[src/rtl/pool_pkg.sv]
// Shared types and helpers for the streaming pooling unit.
package pool_pkg;

  typedef enum logic [1:0] {
    POOL_MAX  = 2'b00,
    POOL_MEAN = 2'b01,
    POOL_MIN  = 2'b10,
    POOL_SUM  = 2'b11
  } pool_mode_e;

  typedef enum logic [1:0] {
    P_IDLE = 2'b00,
    P_ACC  = 2'b01,
    P_OUT  = 2'b10
  } pool_state_e;

  // Clamp v to the signed range of a w-bit value (w < 64).
  function automatic logic signed [63:0] saturate(input logic signed [63:0] v,
                                                  input int unsigned w);
    logic signed [63:0] hi;
    logic signed [63:0] lo;
    hi = (64'sd1 <<< (w - 1)) - 64'sd1;
    lo = -(64'sd1 <<< (w - 1));
    if (v > hi) begin
      return hi;
    end else if (v < lo) begin
      return lo;
    end
    return v;
  endfunction

endpackage

[src/rtl/pooling_stream_if.sv]
// Valid/ready stream carrying one packed vector of per-channel samples.
interface pooling_stream_if #(
  parameter int unsigned DW = 8
) ();

  logic          valid;
  logic          ready;
  logic [DW-1:0] data;

  modport master (output valid, output data, input ready);
  modport slave  (input valid, input data, output ready);

endinterface

[src/rtl/pool_lane.sv]
// One pooling channel: holds the window accumulator and produces the finalized result.
module pool_lane
  import pool_pkg::*;
#(
  parameter int unsigned W  = 20,
  parameter int unsigned CW = 2
) (
  input  logic         clk,
  input  logic         reset,
  input  logic         clear_i,
  input  logic         seed_i,
  input  logic         update_i,
  input  pool_mode_e   mode_i,
  input  logic [W-1:0] data_i,
  output logic [W-1:0] res_o
);

  localparam int unsigned AW = W + CW;

  logic signed [AW-1:0] sample;
  logic signed [AW-1:0] acc_q;
  logic signed [AW-1:0] acc_d;
  logic signed [63:0]   sum_sat;
  logic                 unused_sat;

  assign sample = {{CW{data_i[W-1]}}, data_i};

  always_comb begin
    acc_d = acc_q;
    if (seed_i) begin
      acc_d = sample;
    end else if (update_i) begin
      case (mode_i)
        POOL_MAX: if (sample > acc_q) acc_d = sample;
        POOL_MIN: if (sample < acc_q) acc_d = sample;
        default:  acc_d = acc_q + sample;
      endcase
    end
  end

  always_ff @(posedge clk) begin
    if (reset || clear_i) begin
      acc_q <= '0;
    end else begin
      acc_q <= acc_d;
    end
  end

  // Result reflects acc_d so the element accepted on the final edge is included.
  assign sum_sat    = saturate(64'(acc_d), W);
  assign unused_sat = ^sum_sat[63:W];

  always_comb begin
    res_o = acc_d[W-1:0];
    case (mode_i)
      POOL_MEAN: res_o = W'(acc_d >>> CW);
      POOL_SUM:  res_o = sum_sat[W-1:0];
      default:   res_o = acc_d[W-1:0];
    endcase
  end

endmodule

[src/rtl/pooling_stream.sv]
// Multi-channel streaming pooler: reduces WIN elements per channel to one result per window.
module pooling_stream
  import pool_pkg::*;
#(
  parameter int unsigned IL  = 8,
  parameter int unsigned FL  = 12,
  parameter int unsigned CH  = 4,
  parameter int unsigned WIN = 4
) (
  input  logic                  clk,
  input  logic                  reset,
  input  logic [1:0]            mode,
  input  logic                  clear,
  pooling_stream_if.slave       in_if,
  pooling_stream_if.master      out_if,
  output logic [1:0]            out_mode,
  output logic [1:0]            state
);

  localparam int unsigned W  = IL + FL;
  localparam int unsigned CW = $clog2(WIN);

  pool_state_e     state_q;
  pool_mode_e      mode_q;
  pool_mode_e      out_mode_q;
  logic            out_valid_q;
  logic [CH*W-1:0] out_data_q;
  logic [CW-1:0]   cnt_q;
  logic [CH*W-1:0] res;
  logic            in_ready;
  logic            accept;
  logic            seed;
  logic            update;

  assign in_ready = (state_q != P_OUT);
  assign accept   = in_if.valid & in_ready;
  // Clear wins over a same-cycle element, so lanes must not see it either.
  assign seed     = accept & ~clear & (state_q == P_IDLE);
  assign update   = accept & ~clear & (state_q == P_ACC);

  for (genvar c = 0; c < CH; c++) begin : g_lane
    pool_lane #(
      .W (W),
      .CW(CW)
    ) u_lane (
      .clk     (clk),
      .reset   (reset),
      .clear_i (clear),
      .seed_i  (seed),
      .update_i(update),
      .mode_i  (mode_q),
      .data_i  (in_if.data[c*W +: W]),
      .res_o   (res[c*W +: W])
    );
  end

  always_ff @(posedge clk) begin
    if (reset || clear) begin
      state_q     <= P_IDLE;
      out_valid_q <= 1'b0;
      cnt_q       <= '0;
      if (reset) begin
        mode_q     <= POOL_MAX;
        out_mode_q <= POOL_MAX;
        out_data_q <= '0;
      end
    end else begin
      unique case (state_q)
        P_IDLE: begin
          if (accept) begin
            mode_q  <= pool_mode_e'(mode);
            cnt_q   <= CW'(1);
            state_q <= P_ACC;
          end
        end
        P_ACC: begin
          if (accept) begin
            if (cnt_q == CW'(WIN - 1)) begin
              out_data_q  <= res;
              out_mode_q  <= mode_q;
              out_valid_q <= 1'b1;
              cnt_q       <= '0;
              state_q     <= P_OUT;
            end else begin
              cnt_q <= cnt_q + 1'b1;
            end
          end
        end
        P_OUT: begin
          if (out_if.ready) begin
            out_valid_q <= 1'b0;
            state_q     <= P_IDLE;
          end
        end
        default: state_q <= P_IDLE;
      endcase
    end
  end

  assign in_if.ready  = in_ready;
  assign out_if.valid = out_valid_q;
  assign out_if.data  = out_data_q;
  assign out_mode     = out_mode_q;
  assign state        = state_q;

endmodule

[src/flat_wrapper.sv]
// flat-port wrapper written by rule: the top's interface ports become plain ports
module pooling_stream_flat import pool_pkg::*;
#(
  parameter int unsigned IL  = 8,
  parameter int unsigned FL  = 12,
  parameter int unsigned CH  = 4,
  parameter int unsigned WIN = 4
)
  (clk, reset, mode, clear, out_mode, state, in_if_valid, in_if_data, in_if_ready, out_if_valid, out_if_data, out_if_ready);
  pooling_stream_if #(.DW(CH * (IL + FL))) in_if_i ();
  pooling_stream_if #(.DW(CH * (IL + FL))) out_if_i ();
  input  logic clk;
  input  logic reset;
  input  logic [1:0] mode;
  input  logic clear;
  output logic [1:0] out_mode;
  output logic [1:0] state;
  input wire logic [$bits(in_if_i.valid)-1:0] in_if_valid;
  input wire logic [$bits(in_if_i.data)-1:0] in_if_data;
  output wire logic [$bits(in_if_i.ready)-1:0] in_if_ready;
  output wire logic [$bits(out_if_i.valid)-1:0] out_if_valid;
  output wire logic [$bits(out_if_i.data)-1:0] out_if_data;
  input wire logic [$bits(out_if_i.ready)-1:0] out_if_ready;
  assign in_if_i.valid = in_if_valid;
  assign in_if_i.data = in_if_data;
  assign in_if_ready = in_if_i.ready;
  assign out_if_valid = out_if_i.valid;
  assign out_if_data = out_if_i.data;
  assign out_if_i.ready = out_if_ready;
  pooling_stream #(.IL(IL), .FL(FL), .CH(CH), .WIN(WIN)) u_core (.clk(clk), .reset(reset), .mode(mode), .clear(clear), .in_if(in_if_i), .out_if(out_if_i), .out_mode(out_mode), .state(state));
endmodule
[config.mk]
export PLATFORM = ihp-sg13g2
export DESIGN_NAME = pooling_stream_flat
export DESIGN_NICKNAME = d
export VERILOG_FILES = /design/src/rtl/pool_pkg.sv /design/src/rtl/pooling_stream_if.sv /design/src/rtl/pool_lane.sv /design/src/rtl/pooling_stream.sv /design/src/flat_wrapper.sv
export SDC_FILE = /design/constraint.sdc
export NUM_CORES = 1
export LEC_CHECK = 0
export CAP_MARGIN = 20
export CORE_MARGIN = 35
export CORE_UTILIZATION = 60
export CTS_CLUSTER_SIZE = 7
export DETAILED_ROUTE_END_ITERATION = 16
export DONT_BUFFER_PORTS = 1
export GPL_TIMING_DRIVEN = 0
export PLACE_DENSITY = 0.89
export SYNTH_ARGS = -nofsm -noshare
export SYNTH_HDL_FRONTEND = slang
export SYNTH_SLANG_ARGS = --single-unit
[constraint.sdc]
create_clock -name clk -period 3 [get_ports clk]
set_clock_uncertainty 0.05 [all_clocks]
set_input_delay 0.45 -clock clk [delete_from_list [all_inputs] [get_ports clk]]
set_output_delay 0.45 -clock clk [all_outputs]
set_load 0.01 [all_outputs]
==> Word-level counts from Yosys, hierarchy flattened <==
Cells that the tools add are included.
{ "word_totals": {"input_bits": 87, "regBits": 177, "word_cells": 131} }
{ "classes": {"reduce_logical": 14, "bitwise_logic": 5, "magnitude_cmp": 16, "muxes": 69, "eq_ne": 12, "n_addsub": 5} }
{ "ops": {"columns": ["operator", "n"], "rows": [
  ["2-to-1 mux 80 bit", 5],
  ["2-to-1 mux 22 bit", 16],
  ["2-to-1 mux 20 bit", 12],
  ["one-hot mux 22 bit (2 select lines)", 4],
  ["one-hot mux 20 bit (2 select lines)", 4],
  ["adder 22 x 20 -> 22 bit", 4],
  ["greater-than comparator 20 x 22 -> 1 bit", 4],
  ["greater-than comparator 22 x 20 -> 1 bit (second input constant)", 4],
  ["< comparator 20 x 22 -> 1 bit", 4],
  ["< comparator 22 x 20 -> 1 bit (second input constant)", 4],
  ["2-to-1 mux 2 bit", 14],
  ["AND reduction 4 bit", 3],
  ["nonzero test 2 bit", 6],
  ["2-to-1 mux 1 bit", 11],
  ["== test 2 bit (second input constant)", 4],
  ["!= test 2 bit (second input constant)", 4],
  ["one-hot mux 2 bit (3 select lines)", 1],
  ["AND reduction 3 bit", 2],
  ["AND 1 bit", 4],
  ["== test 2 x 1 -> 1 bit (second input constant)", 2],
  ["logical NOT 2 bit", 2],
  ["!= test 2 x 1 -> 1 bit (second input constant)", 2],
  ["one-hot mux 2 bit (2 select lines)", 1],
  ["adder 2 x 1 -> 2 bit (second input constant)", 1],
  ["other kinds (3)", 3]
]} }

==> Depth between registers and ports, before layout <==
Gate-level depths: netlist of run 1.
{ "logic_depth": {"ltp_word": 15, "depth_mapped": 22} }

==> By module <==
Synthesis of run 1 repeated with hierarchy kept, for this count alone.
{ "hier_totals": {"cells_unflattened": 3093, "hier_area_um2": 40311.3} }
{ "modules_own_cells": {"columns": ["module", "n_inst", "area_per_inst_um2", "cells_per_inst"], "rows": [
  ["pool_lane", 4, 8024.4, 674],
  ["pooling_stream", 1, 8213.8, 397]
]} }

==> Worst setup path after synthesis of run 1 <==
No wires, ideal clock.
{ "synth_path": {"path_type": "input to register", "startpoint": "input in_if_data[60]", "endpoint": "register u_core.out_data_q[72] (netlist: u_core.out_if.data[72])", "required_ns": 2.829, "slack_ns": 0.059, "arrival_ns": 2.770, "path_stages": 19, "setup_ns": 0.121, "path_cell_list": "buf_8 -> a21o_1 -> a221oi_1 -> o21ai_1 -> a221oi_1 -> buf_4 -> a21oi_2 -> nor4_2 -> or3_1 -> buf_2 -> mux2_2 -> o21ai_1 -> a221oi_1 -> a221oi_1 -> o21ai_1 -> buf_8 -> buf_16 -> a221oi_1 -> nor2_1"} }
{ "synth_via": {"elab_chain_cells": 14, "word_cells_on_any_way": 19, "classes_between": "1 x add/sub; 4 x order compare; 14 x mux"} }
{ "synth_lines": {"columns": ["item", "line", "rtl"], "rows": [
  ["from (decl)", "flat_wrapper.sv:19", "input wire logic [$bits(in_if_i.data)-1:0] in_if_data;"],
  ["< comparator 20 x 22 -> 1 bit / greater-than comparator 20 x 22 -> 1 bit (equally long branches)", "pool_lane.sv:35, pool_lane.sv:34", null],
  ["2-to-1 mux 22 bit (on tied branches)", "pool_lane.sv:35, pool_lane.sv:34", null],
  ["one-hot mux 22 bit (2 select lines)", "pool_lane.sv:33", "case (mode_i)"],
  ["2-to-1 mux 22 bit", "pool_lane.sv:32", "end else if (update_i) begin"],
  ["2-to-1 mux 22 bit *", "pool_lane.sv:30", "if (seed_i) begin"],
  ["< comparator 22 x 20 -> 1 bit", "pool_pkg.sv:26", "end else if (v < lo) begin"],
  ["2-to-1 mux 1 bit", "pool_pkg.sv:26", null],
  ["2-to-1 mux 1 bit", "pool_pkg.sv:24", "if (v > hi) begin"],
  ["2-to-1 mux 20 bit", "pool_pkg.sv:29", "return v;"],
  ["one-hot mux 20 bit (2 select lines) *", "pool_lane.sv:55", "case (mode_i)"],
  ["2-to-1 mux 80 bit *", "pooling_stream.sv:78", "if (cnt_q == CW'(WIN - 1)) begin"],
  ["2-to-1 mux 80 bit *", "pooling_stream.sv:77", "if (accept) begin"],
  ["2-to-1 mux 80 bit *", "pooling_stream.sv:68", "unique case (state_q)"],
  ["2-to-1 mux 80 bit *", "pooling_stream.sv:58", "if (reset || clear) begin"],
  ["to (signal assigned)", "pooling_stream.sv:79", "out_data_q <= res;"],
  ["to (decl)", "pooling_stream.sv:27", "logic [CH*W-1:0] out_data_q;"]
]} }
Mark *: on every way between the ends. The rest lies on a longest branch, timed or not. The select of a mux whose other input is x is not followed.
A chain may end at the register's enable or synchronous reset.

==> Worst setup path after layout of run 1 <==
{ "layout_path": {"startpoint": "register u_core.g_lane[3].u_lane.acc_q[0]", "endpoint": "register u_core.out_data_q[66] (netlist: u_core.out_if.data[66])"} }
{ "layout_via": {"elab_chain_cells": 14, "word_cells_on_any_way": 19, "classes_between": "1 x add/sub; 4 x order compare; 14 x mux"} }
{ "layout_lines": {"columns": ["item", "line", "rtl"], "rows": [
  ["from (decl)", "pool_lane.sv:21", "logic signed [AW-1:0] acc_q;"],
  ["from (signal assigned)", "pool_lane.sv:43", "acc_q <= '0;"],
  ["from (signal assigned)", "pool_lane.sv:45", "acc_q <= acc_d;"],
  ["< comparator 20 x 22 -> 1 bit / greater-than comparator 20 x 22 -> 1 bit (equally long branches)", "pool_lane.sv:35, pool_lane.sv:34", null],
  ["2-to-1 mux 22 bit (on tied branches)", "pool_lane.sv:35, pool_lane.sv:34", null],
  ["one-hot mux 22 bit (2 select lines)", "pool_lane.sv:33", null],
  ["2-to-1 mux 22 bit *", "pool_lane.sv:32", null],
  ["2-to-1 mux 22 bit *", "pool_lane.sv:30", null],
  ["< comparator 22 x 20 -> 1 bit", "pool_pkg.sv:26", null],
  ["2-to-1 mux 1 bit", "pool_pkg.sv:26", null],
  ["2-to-1 mux 1 bit", "pool_pkg.sv:24", null],
  ["2-to-1 mux 20 bit", "pool_pkg.sv:29", null],
  ["one-hot mux 20 bit (2 select lines) *", "pool_lane.sv:55", null],
  ["2-to-1 mux 80 bit *", "pooling_stream.sv:78", null],
  ["2-to-1 mux 80 bit *", "pooling_stream.sv:77", null],
  ["2-to-1 mux 80 bit *", "pooling_stream.sv:68", null],
  ["2-to-1 mux 80 bit *", "pooling_stream.sv:58", null]
]} }
Marked as above.

==> results of run 1 <==
==> cells in the final DEF (no fill, tap or decap), types with 72 or more instances in the layout <==
| master | Yosys | final |
|---|---|---|
| buf_1 | 297 | 498 |
| o21ai_1 | 313 | 313 |
| nor2_1 | 276 | 269 |
| nand2_1 | 229 | 224 |
| a21oi_1 | 228 | 217 |
| tiehi | 1 | 177 |
| dfrbpq_1 | 177 | 168 |
| inv_1 | 126 | 139 |
| buf_2 | 65 | 136 |
| a221oi_1 | 113 | 113 |
| and2_1 | 116 | 113 |
| a22oi_1 | 109 | 109 |
| a21o_1 | 97 | 95 |
| nor3_1 | 85 | 78 |
| nand3_1 | 72 | 72 |
==> what timing repair did <==
action                     CTS  global route
setup buffers               84           114
pin swaps                   63           122
hold buffers                 0             0
setup endpoints to repair  158           106
gates resized for setup    164           142
==> where the power goes <==
group | switching (W) | internal, W
Combinational | 0.000761 | 0.000407
Sequential | 0.00000908 | 0.00323
Clock | 0.000901 | 0.00160
==> stage by stage <==
step	std cells	cell area, µm²	total power (W)	TNS [ps]	hold WS [ps]
4_1_cts	3256	38300	0.00674	0	84.6
3_5_place_dp	3117	35500	0.00424	-124110	280
6_report	3344	39700	0.00691	-5950	118
5_1_grt	3344	39700	0.00703	-9300	78.4
2_1_floorplan	2938	34200	0.00394	0	237
3_3_place_gp	2938	34200	0.00415	-29020	283
==> worst reg2reg max path: cells and delay by family, from the launching register on <==
kind / cells / stage delay, ps
AOI/OAI and AO/OA: 9 / 1430
buffers and inverters: 6 / 700
and+or+nand+nor: 4 / 580
muxes: 1 / 220
DFF: 1 / 210
==> flip-flops by register name (all words and copies together) (netlist names) <==
register,flops
u_core.out_if.valid,1
u_core.mode_q,2
u_core.cnt_q,2
u_core.out_if.data,80
u_core.out_mode,2
u_core.g_lane.u_lane.acc_q,88
u_core.state,2
==> area by class of cell <==
type / count / area (µm²)
clock buffers: 49 / 1500
clock inverters: 15 / 81.6
tie cells: 177 / 1280
fillers: 2351 / 14400
flip-flops and latches: 177 / 8690
plain buffers: 346 / 2930
inverters: 126 / 693
repair buffers: 370 / 3540
multi-input cells: 2084 / 20900
==> routing by layer <==
metal | global-route usage | vias to the layer above | part of all wire
Metal5 | 0.00755 | - | 0.029
Metal4 | 0.0618 | 397 | 0.22
Metal3 | 0.232 | 3313 | 0.39
Metal2 | 0.341 | 11000 | 0.36
Metal1 | - | 10600 | -
==> worst paths after layout <==
check / startpoint / end / slack (ps) / cells after the start
worst max-delay path: u_core.g_lane[3].u_lane.acc_q[0] / u_core.out_if.data[66] / -300 / 20
worst min-delay path: out_if_ready / u_core.out_if.valid / 120 / 1
worst max register to register: u_core.g_lane[3].u_lane.acc_q[0] / u_core.out_if.data[66] / -300 / 20
worst min register to register: u_core.out_mode[0] / u_core.out_mode[0] / 280 / 2
==> kinds of logic after synthesis <==
kind of cell,Yosys count,synth area share
compound gates,861,0.272
mux,46,0.0254
xor+xnor,95,0.0419
buf+inv,500,0.112
simple gates,1082,0.285
flops,177,0.263
other cells,1,0.000220
==> impl_metrics.yaml, run 1 <==
cts:
  cts_buffers: 49
  cts_max_path_buffers: 3
  clockRootBuffer: "buf_8"
  clk_latency_ps: 380
  cts_tree: "built"
  cts.clk_slew.worst_paths_ps: 30
  htreeDepth: 5
  clock_sinks: 177
sta:
  finalCriticalPeriod_ps: 3300
  layout_setup_ws_ps: -302
  setup_viol: 45
  tightestPinTransition_ps: 442
  fmax_ghz: 0.303
  rsz0062_at_grt: "yes"
  maxSlewViolCount: 0
  relSlewSlack: 0.824
  drv_fanout: 1
  fin_crit_sh: 1.10
  finalHoldViolations: 0
setup_path:
  cpMaxStageDelayCell: "nor4_2"
  required_ps: 3210
  critical_path.top_delay_family: "compound AO/OA/AOI/OAI gates"
  crit_type: "flop to flop"
  cp_common_cell: "a221oi_1"
  endpoint_kind: "flop"
  slowest_delay_ps: 240
  arrival_ps: 3510
  cp_cell_sequence: "buf_8, a21o_1, a221oi_1, buf_2, nor3_2, a221oi_1, buf_4, a21oi_2, nor4_2, or3_1, mux2_2, o21ai_1, a221oi_1, buf_1, a221oi_1, o21ai_1, buf_8, buf_8, a221oi_1, nor2_1"
  setup.worst_path.start_class: "flop"
  crit_fanout: 8
  critical_path_buf_inv_count: 6
floorplan:
  die_x_um: 304
  n_tap_cell: 0
  start_util: 0.610
  num_io_pins: 173
  core-area_um2: 54000
  die-area_um2: 92600
  die_h_um: 304
  rows: 61
layout:
  diodes: 0
  fin_util: 0.734
  drive_gt1_frac: 0.104
  syn_to_final_growth_pct: 20.3
  fin_nets: 3418
power:
  power.density_nw_per_um2: 174
  p_leak_nw: 1180
  ir_drop_uv: 4270
synth:
  yosysUniqueCellTypes: 36
  synth-seq-cells: 177
  synthTopCellsByArea: "dfrbpq_1 (26%), o21ai_1 (8.6%), buf_1 (6.5%), a21oi_1 (6.3%), nor2_1 (6.1%)"
  synthCells: 2762
  syn_avg_cell_area_um2: 11.9
  yosys_warnings: 1
  synth_flop_cell: "dfrbpq_1"
  synth_top_cell_area_share: 0.263
  synthTopCellsByCount: "o21ai_1 (313), buf_1 (297), nor2_1 (276), nand2_1 (229), a21oi_1 (228)"
  synth_area_leader_cell: "dfrbpq_1"
  yosysMostFrequentCell: "o21ai_1"
  syn_area_um2: 32900
  seq_area_frac_synth: 0.263
global_routing:
  grt_util_all_layers: 0.157
  grt_max_degree: 17
  gr-total-overflow: 0
  grt_pass1_vias: 21500
  antenna_found_initial: 0
  grt_pass1_wl_mm: 166
route:
  routed_via_density: 7.57
  ant_nets: 0
  wl_metal4_mm: 27.2
  drc: 0
  wl_metal3_mm: 48.0
  wl_mm: 123
  wl_metal2_mm: 44.1
  drt_iter0_drc: 3591
  post_drt_wl_per_cell_um: 36.7
  first_pass_iters: 6
  via_count: 25300
outcome:
  violations: "fanout limit, setup timing"
  status: "finished with violations"
placed_design:
  io_buffers: 0
  place_congestion: 0.547
  post-dp-hpwl_mm: 91.7
  dp_slack_ps: -1350
run:
  drv_cap: 0
hold_path:
  min_path_type: "primary input to flop"
No activity file was read; power rests on OpenSTA's default activity.
==> run 2, diff against run 1 <==
Settings changed: CTS_CLUSTER_DIAMETER set to 120, SKIP_LAST_GASP set to 1.
==> run 2 against run 1 <==
The run still ends with fanout limit, setup timing unresolved. Worst hold slack worse by 9.6 ps. Cell area up 0.29%. Via count up 0.33%. Power up 0.22%. Combinational power about the same. Utilization up 0.21 points. Maximum frequency up 1.0%. Flip-flop and latch count unchanged. Register-to-register slack better by 30 ps. Die area unchanged. Routed wire length up 0.73%. First-iteration DRC count down 1.1%. Critical path type unchanged. Critical endpoint is now u_core.out_if.data[75]. Largest cell class unchanged.
==> impl_metrics.yaml, run 2 (synthesized netlist as in run 1, its figures left out) <==
setup_path:
  crit_fanout: 8
  rrSetupSlack_ps: -270
  cpMaxStageDelayCell: "a221oi_1"
  setup.worst_path.start_class: "flop"
  critical_path_buf_inv_count: 7
  cp_cell_sequence: "buf_8, a21o_1, a221oi_1, buf_2, nor3_2, a221oi_1, buf_4, a21oi_2, nor4_2, or3_1, mux2_2, o21ai_1, a221oi_1, buf_1, a221oi_1, o21ai_1, buf_8, buf_16, buf_16, a221oi_1, nor2_1"
  slowest_delay_ps: 240
  critical_path.top_delay_family: "compound AO/OA/AOI/OAI gates"
  rr_endpoint: "u_core.out_if.data[75]"
  reg2regPathDepth: 21
  crit_type: "flop to flop"
  arrival_ps: 3480
  timing.rr.start: "u_core.g_lane[3].u_lane.acc_q[0]"
  cp_common_cell: "a221oi_1"
  endpoint_kind: "flop"
  required_ps: 3210
floorplan:
  num_io_pins: 173
  start_util: 0.610
  die_x_um: 304
  die-area_um2: 92600
  rows: 61
  core-area_um2: 54000
  n_tap_cell: 0
  die_h_um: 304
cts:
  cts_buffers: 49
  clockRootBuffer: "buf_8"
  cts_tree: "built"
  cts.clk_slew.worst_paths_ps: 30
  clk_latency_ps: 390
  htreeDepth: 5
  clock_sinks: 177
  cts_max_path_buffers: 3
global_routing:
  grt_pass1_wl_mm: 166
  grt_pass1_vias: 21400
  antenna_found_initial: 0
  grt_util_all_layers: 0.157
  grt_max_degree: 17
  gr-total-overflow: 0
power:
  ir_drop_uv: 5480
  power.density_nw_per_um2: 174
  p_leak_nw: 1170
route:
  wl_mm: 124
  drt_iter0_drc: 3553
  ant_nets: 0
  first_pass_iters: 6
  via_count: 25400
  post_drt_wl_per_cell_um: 36.9
  routed_via_density: 7.58
  drc: 0
hold_path:
  hold_depth: 1
  holdCritStartpoint: "out_if_ready"
  min_path_type: "primary input to flop"
  min_delay_worst_endpoint: "u_core.out_if.valid"
placed_design:
  io_buffers: 0
  place_inst: 3117
  place_congestion: 0.547
  post-dp-hpwl_mm: 91.7
  placed_area_um2: 35500
layout:
  largest_reg_flops: 88
  drive_gt1_frac: 0.106
  syn_to_final_growth_pct: 20.7
  layout.cells.non_filler: 3352
  regMostFlops: "u_core.g_lane.u_lane.acc_q"
  fin_nets: 3426
  design_area_um2: 39800
  layout_commonest_cell: "buf_1"
  final_cell_mix: "buf_1 (509), o21ai_1 (313), nor2_1 (268), nand2_1 (223), a21oi_1 (216)"
  diodes: 0
sta:
  rsz0062_at_grt: "yes"
  finalHoldViolations: 0
  worst_hold_slack_ps: 108
  layout_setup_ws_ps: -269
  fmax_ghz: 0.306
  tightestPinTransition_ps: 417
  maxSlewViolCount: 0
  setup_viol: 50
  drv_fanout: 1
  fin_crit_sh: 1.09
  relSlewSlack: 0.834
  finalCriticalPeriod_ps: 3270
outcome:
  status: "finished with violations"
  violations: "fanout limit, setup timing"
run:
  drv_cap: 0
-- run 2: cell types whose count changed in the layout (fill, tap and decap cells not counted), moves of 2 or more --
| cell | delta |
|---|---|
| buf_1 | +11 |
| buf_2 | -2 |
| buf_4 | -5 |
| buf_8 | +4 |
| nor3_1 | -2 |
| nor3_2 | +2 |
-- run 2: layer usage --
layer   wire (µm)  track usage  vias to the layer above
Metal3      47900        0.232                     3321
Metal5       3820      0.00791                        -
Metal2      44200        0.340                    11000
Metal1          -            -                    10700
Metal4      27900       0.0626                      471
-- run 2: power by group --
part           internal (W)  total, W  switching (W)
clock               0.00160   0.00251       0.000904
combinational      0.000410   0.00118       0.000767
sequential          0.00323   0.00324      0.0000105
total               0.00525   0.00693        0.00168
-- run 2: worst register-to-register path: cells and delay by family, from the launching register on --
kind,cells,stage delay [ps]
flops,1,200
mux,1,220
compound gates,9,1420
simple gates,4,520
buf+inv,7,750
-- run 2: per-stage QoR --
step	utilization	worst slack (ps)	total power [W]	TNS (ps)
2_1_floorplan	-	58.8	0.00394	0
3_3_place_gp	0.634	-530	0.00415	-29020
3_5_place_dp	0.658	-1350	0.00424	-124110
4_1_cts	0.708	-38.3	0.00673	-38.3
5_1_grt	0.736	-342	0.00705	-7950
6_report	0.736	-269	0.00693	-6280
-- run 2: how the worst max path moves through the flow --
stage	slack (ps)	depth (start not counted)	to	startpoint
floorplan	60	19	u_core.out_if.data[72]	in_if_data[60]
finish	-270	21	u_core.out_if.data[75]	u_core.g_lane[3].u_lane.acc_q[0]
CTS	-40	25	u_core.out_if.data[79]	u_core.g_lane[3].u_lane.acc_q[8]
global route	-340	21	u_core.out_if.data[75]	u_core.g_lane[3].u_lane.acc_q[0]
global placement	-530	13	u_core.out_if.data[79]	in_if_valid
detailed placement	-1350	19	u_core.out_if.data[79]	in_if_valid
-- run 2: cell type report --
cell class / instances / area, µm²
timing repair buffer: 385 / 3680
clock buffer: 49 / 1500
inverter: 126 / 693
clock inverter: 15 / 81.6
multi-input combinational: 2084 / 21000
tie: 177 / 1280
buffer: 339 / 2870
fill: 2353 / 14200
sequential: 177 / 8690
-- run 2: repair_timing --
item,in CTS,in global routing
endpoints found under the setup margin,158,111
pin swaps,62,141
gates resized for setup,158,154
hold buffers,0,0
setup buffers,84,131
==> run 3, diff against run 2 <==
Settings changed: CORE_ASPECT_RATIO set to 1.1.
==> run 3 against run 2 <==
The run still ends with fanout limit, setup timing unresolved. Cell area shrank 1.6%. Die area hardly changed. Utilization down 1.2 points. Via count is 3.0% lower. Power fell by 0.75%. Worst hold slack gained 11 ps. Global-route usage up 0.11 points. Non-clock buffer count decreased by 65. Routed wire length down 3.8%. Largest cell class unchanged. Largest power group unchanged. Highest routed layer unchanged.
==> impl_metrics.yaml, run 3 (synthesized netlist as in run 1, its figures left out) <==
sta:
  fin_crit_sh: 1.09
  drv_fanout: 1
  layout_setup_ws_ps: -278
  relSlewSlack: 0.834
  fmax_ghz: 0.305
  maxSlewViolCount: 0
  setup_viol: 36
  tightestPinTransition_ps: 417
  finalHoldViolations: 0
  finalCriticalPeriod_ps: 3280
  rsz0062_at_grt: "yes"
setup_path:
  arrival_ps: 3480
  crit_fanout: 5
  crit_type: "flop to flop"
  timing.rr.start: "u_core.g_lane[3].u_lane.acc_q[0]"
  critical_path_buf_inv_count: 9
  slowest_delay_ps: 290
  endpoint_kind: "flop"
  cp_cell_sequence: "buf_1, buf_1, buf_1, nor2b_1, o21ai_1, a21oi_1, o21ai_1, a221oi_1, buf_1, a21oi_2, a21o_1, mux2_2, nand2b_2, a221oi_1, a221oi_1, o21ai_1, buf_8, buf_16, buf_16, buf_16, buf_16, a221oi_1, nor2_1"
  cpMaxStageDelayCell: "a221oi_1"
  rr_endpoint: "u_core.out_if.data[72]"
  rrSetupSlack_ps: -280
  critPathCapture: "u_core.out_if.data[72]"
  setup.worst_path.start_class: "flop"
  reg2regPathDepth: 23
  cp_num_cells: 23
  required_ps: 3200
  critPathLaunch: "u_core.g_lane[3].u_lane.acc_q[0]"
  critical_path.top_delay_family: "compound AO/OA/AOI/OAI gates"
global_routing:
  grt_max_degree: 17
  grt_pass1_wl_mm: 164
  grt_pass1_vias: 21000
  grt_util_all_layers: 0.158
  gr-total-overflow: 0
  antenna_found_initial: 0
outcome:
  violations: "fanout limit, setup timing"
  status: "finished with violations"
route:
  drt_iter0_drc: 3154
  via_count: 24600
  first_pass_iters: 6
  post_drt_wl_per_cell_um: 36.2
  ant_nets: 0
  drc: 0
  routed_via_density: 7.50
  wl_mm: 119
layout:
  largest_reg_flops: 88
  fillers: 2480
  regMostFlops: "u_core.g_lane.u_lane.acc_q"
  fin_nets: 3361
  final_cell_mix: "buf_1 (443), o21ai_1 (313), nor2_1 (272), nand2_1 (225), a21oi_1 (221)"
  layout.cells.non_filler: 3287
  diodes: 0
  multi_input_area_um2: 20800
  seqCellArea_um2: 8680
  layout_commonest_cell: "buf_1"
  drive_gt1_frac: 0.100
  syn_to_final_growth_pct: 18.7
power:
  power.density_nw_per_um2: 176
  p_leak_nw: 1180
  ir_drop_uv: 3680
  p_total_w: 0.00688
placed_design:
  place_inst: 3117
  io_buffers: 0
  post-dp-hpwl_mm: 91.3
  place_congestion: 0.613
floorplan:
  start_util: 0.610
  die_x_um: 293
  num_io_pins: 173
  rows: 64
  die-area_um2: 92700
  die_h_um: 316
  n_tap_cell: 0
  core-area_um2: 54000
run:
  drv_cap: 0
cts:
  cts_tree: "built"
  cts_buffers: 49
  cts.clk_slew.worst_paths_ps: 30
  htreeDepth: 5
  clock_sinks: 177
  clockRootBuffer: "buf_8"
  clk_latency_ps: 390
  cts_max_path_buffers: 3
hold_path:
  min_path_type: "primary input to flop"
  holdCritStartpoint: "out_if_ready"
[run 3: changes by cell type in the layout (fill, tap and decap cells not counted), sizes merged]
cell / delta
buf: -65
[run 3: timing repair]
item | in CTS | in global routing
pin swaps | 68 | 103
endpoints found under the setup margin | 157 | 108
gates cloned | 0 | 0
gates resized for setup | 147 | 128
setup buffers | 68 | 69
hold buffers | 0 | 0
[run 3: per-stage QoR]
| stage | setup slack [ps] | utilization | TNS [ps] | hold WS, ps | area, µm² |
|---|---|---|---|---|---|
| after floorplan | 58.8 | - | 0 | 237 | 34200 |
| after global placement | -490 | 0.634 | -25560 | 280 | 34200 |
| after detailed placement | -1130 | 0.658 | -109180 | 276 | 35500 |
| after CTS | -167 | 0.705 | -1110 | 95.8 | 38100 |
| after global routing | -397 | 0.724 | -10500 | 90.1 | 39100 |
| final | -278 | 0.724 | -5050 | 120 | 39100 |
[run 3: worst min-delay path by stage]
stage | to | depth (start not counted)
final | u_core.out_if.valid | 1
after global routing | u_core.mode_q[1] | 2
after CTS | u_core.out_if.valid | 1
after detailed placement | u_core.out_if.data[49] | 2
after global placement | u_core.out_if.data[49] | 2
after floorplan | u_core.out_if.data[41] | 2
[run 3: final cells by class]
| class | instances | area share |
|---|---|---|
| repair buffers | 304 | 0.0787 |
| flip-flops and latches | 177 | 0.222 |
| clock inverters | 15 | 0.00209 |
| plain buffers | 355 | 0.0754 |
| clock buffers | 49 | 0.0385 |
| multi-input cells | 2084 | 0.533 |
| tie cells | 177 | 0.0328 |
| inverters | 126 | 0.0177 |
[run 3: metal layers]
metal | vias up | track usage | routed length, µm
Metal1 | 10500 | - | -
Metal2 | 10900 | 0.350 | 45100
Metal3 | 2913 | 0.230 | 46000
Metal4 | 348 | 0.0643 | 24900
Metal5 | - | 0.00383 | 2950
[run 3: power breakdown]
part	switching [W]	internal [W]
Sequential	0.00000815	0.00323
Combinational	0.000739	0.000403
Clock	0.000890	0.00160
Total	0.00164	0.00524
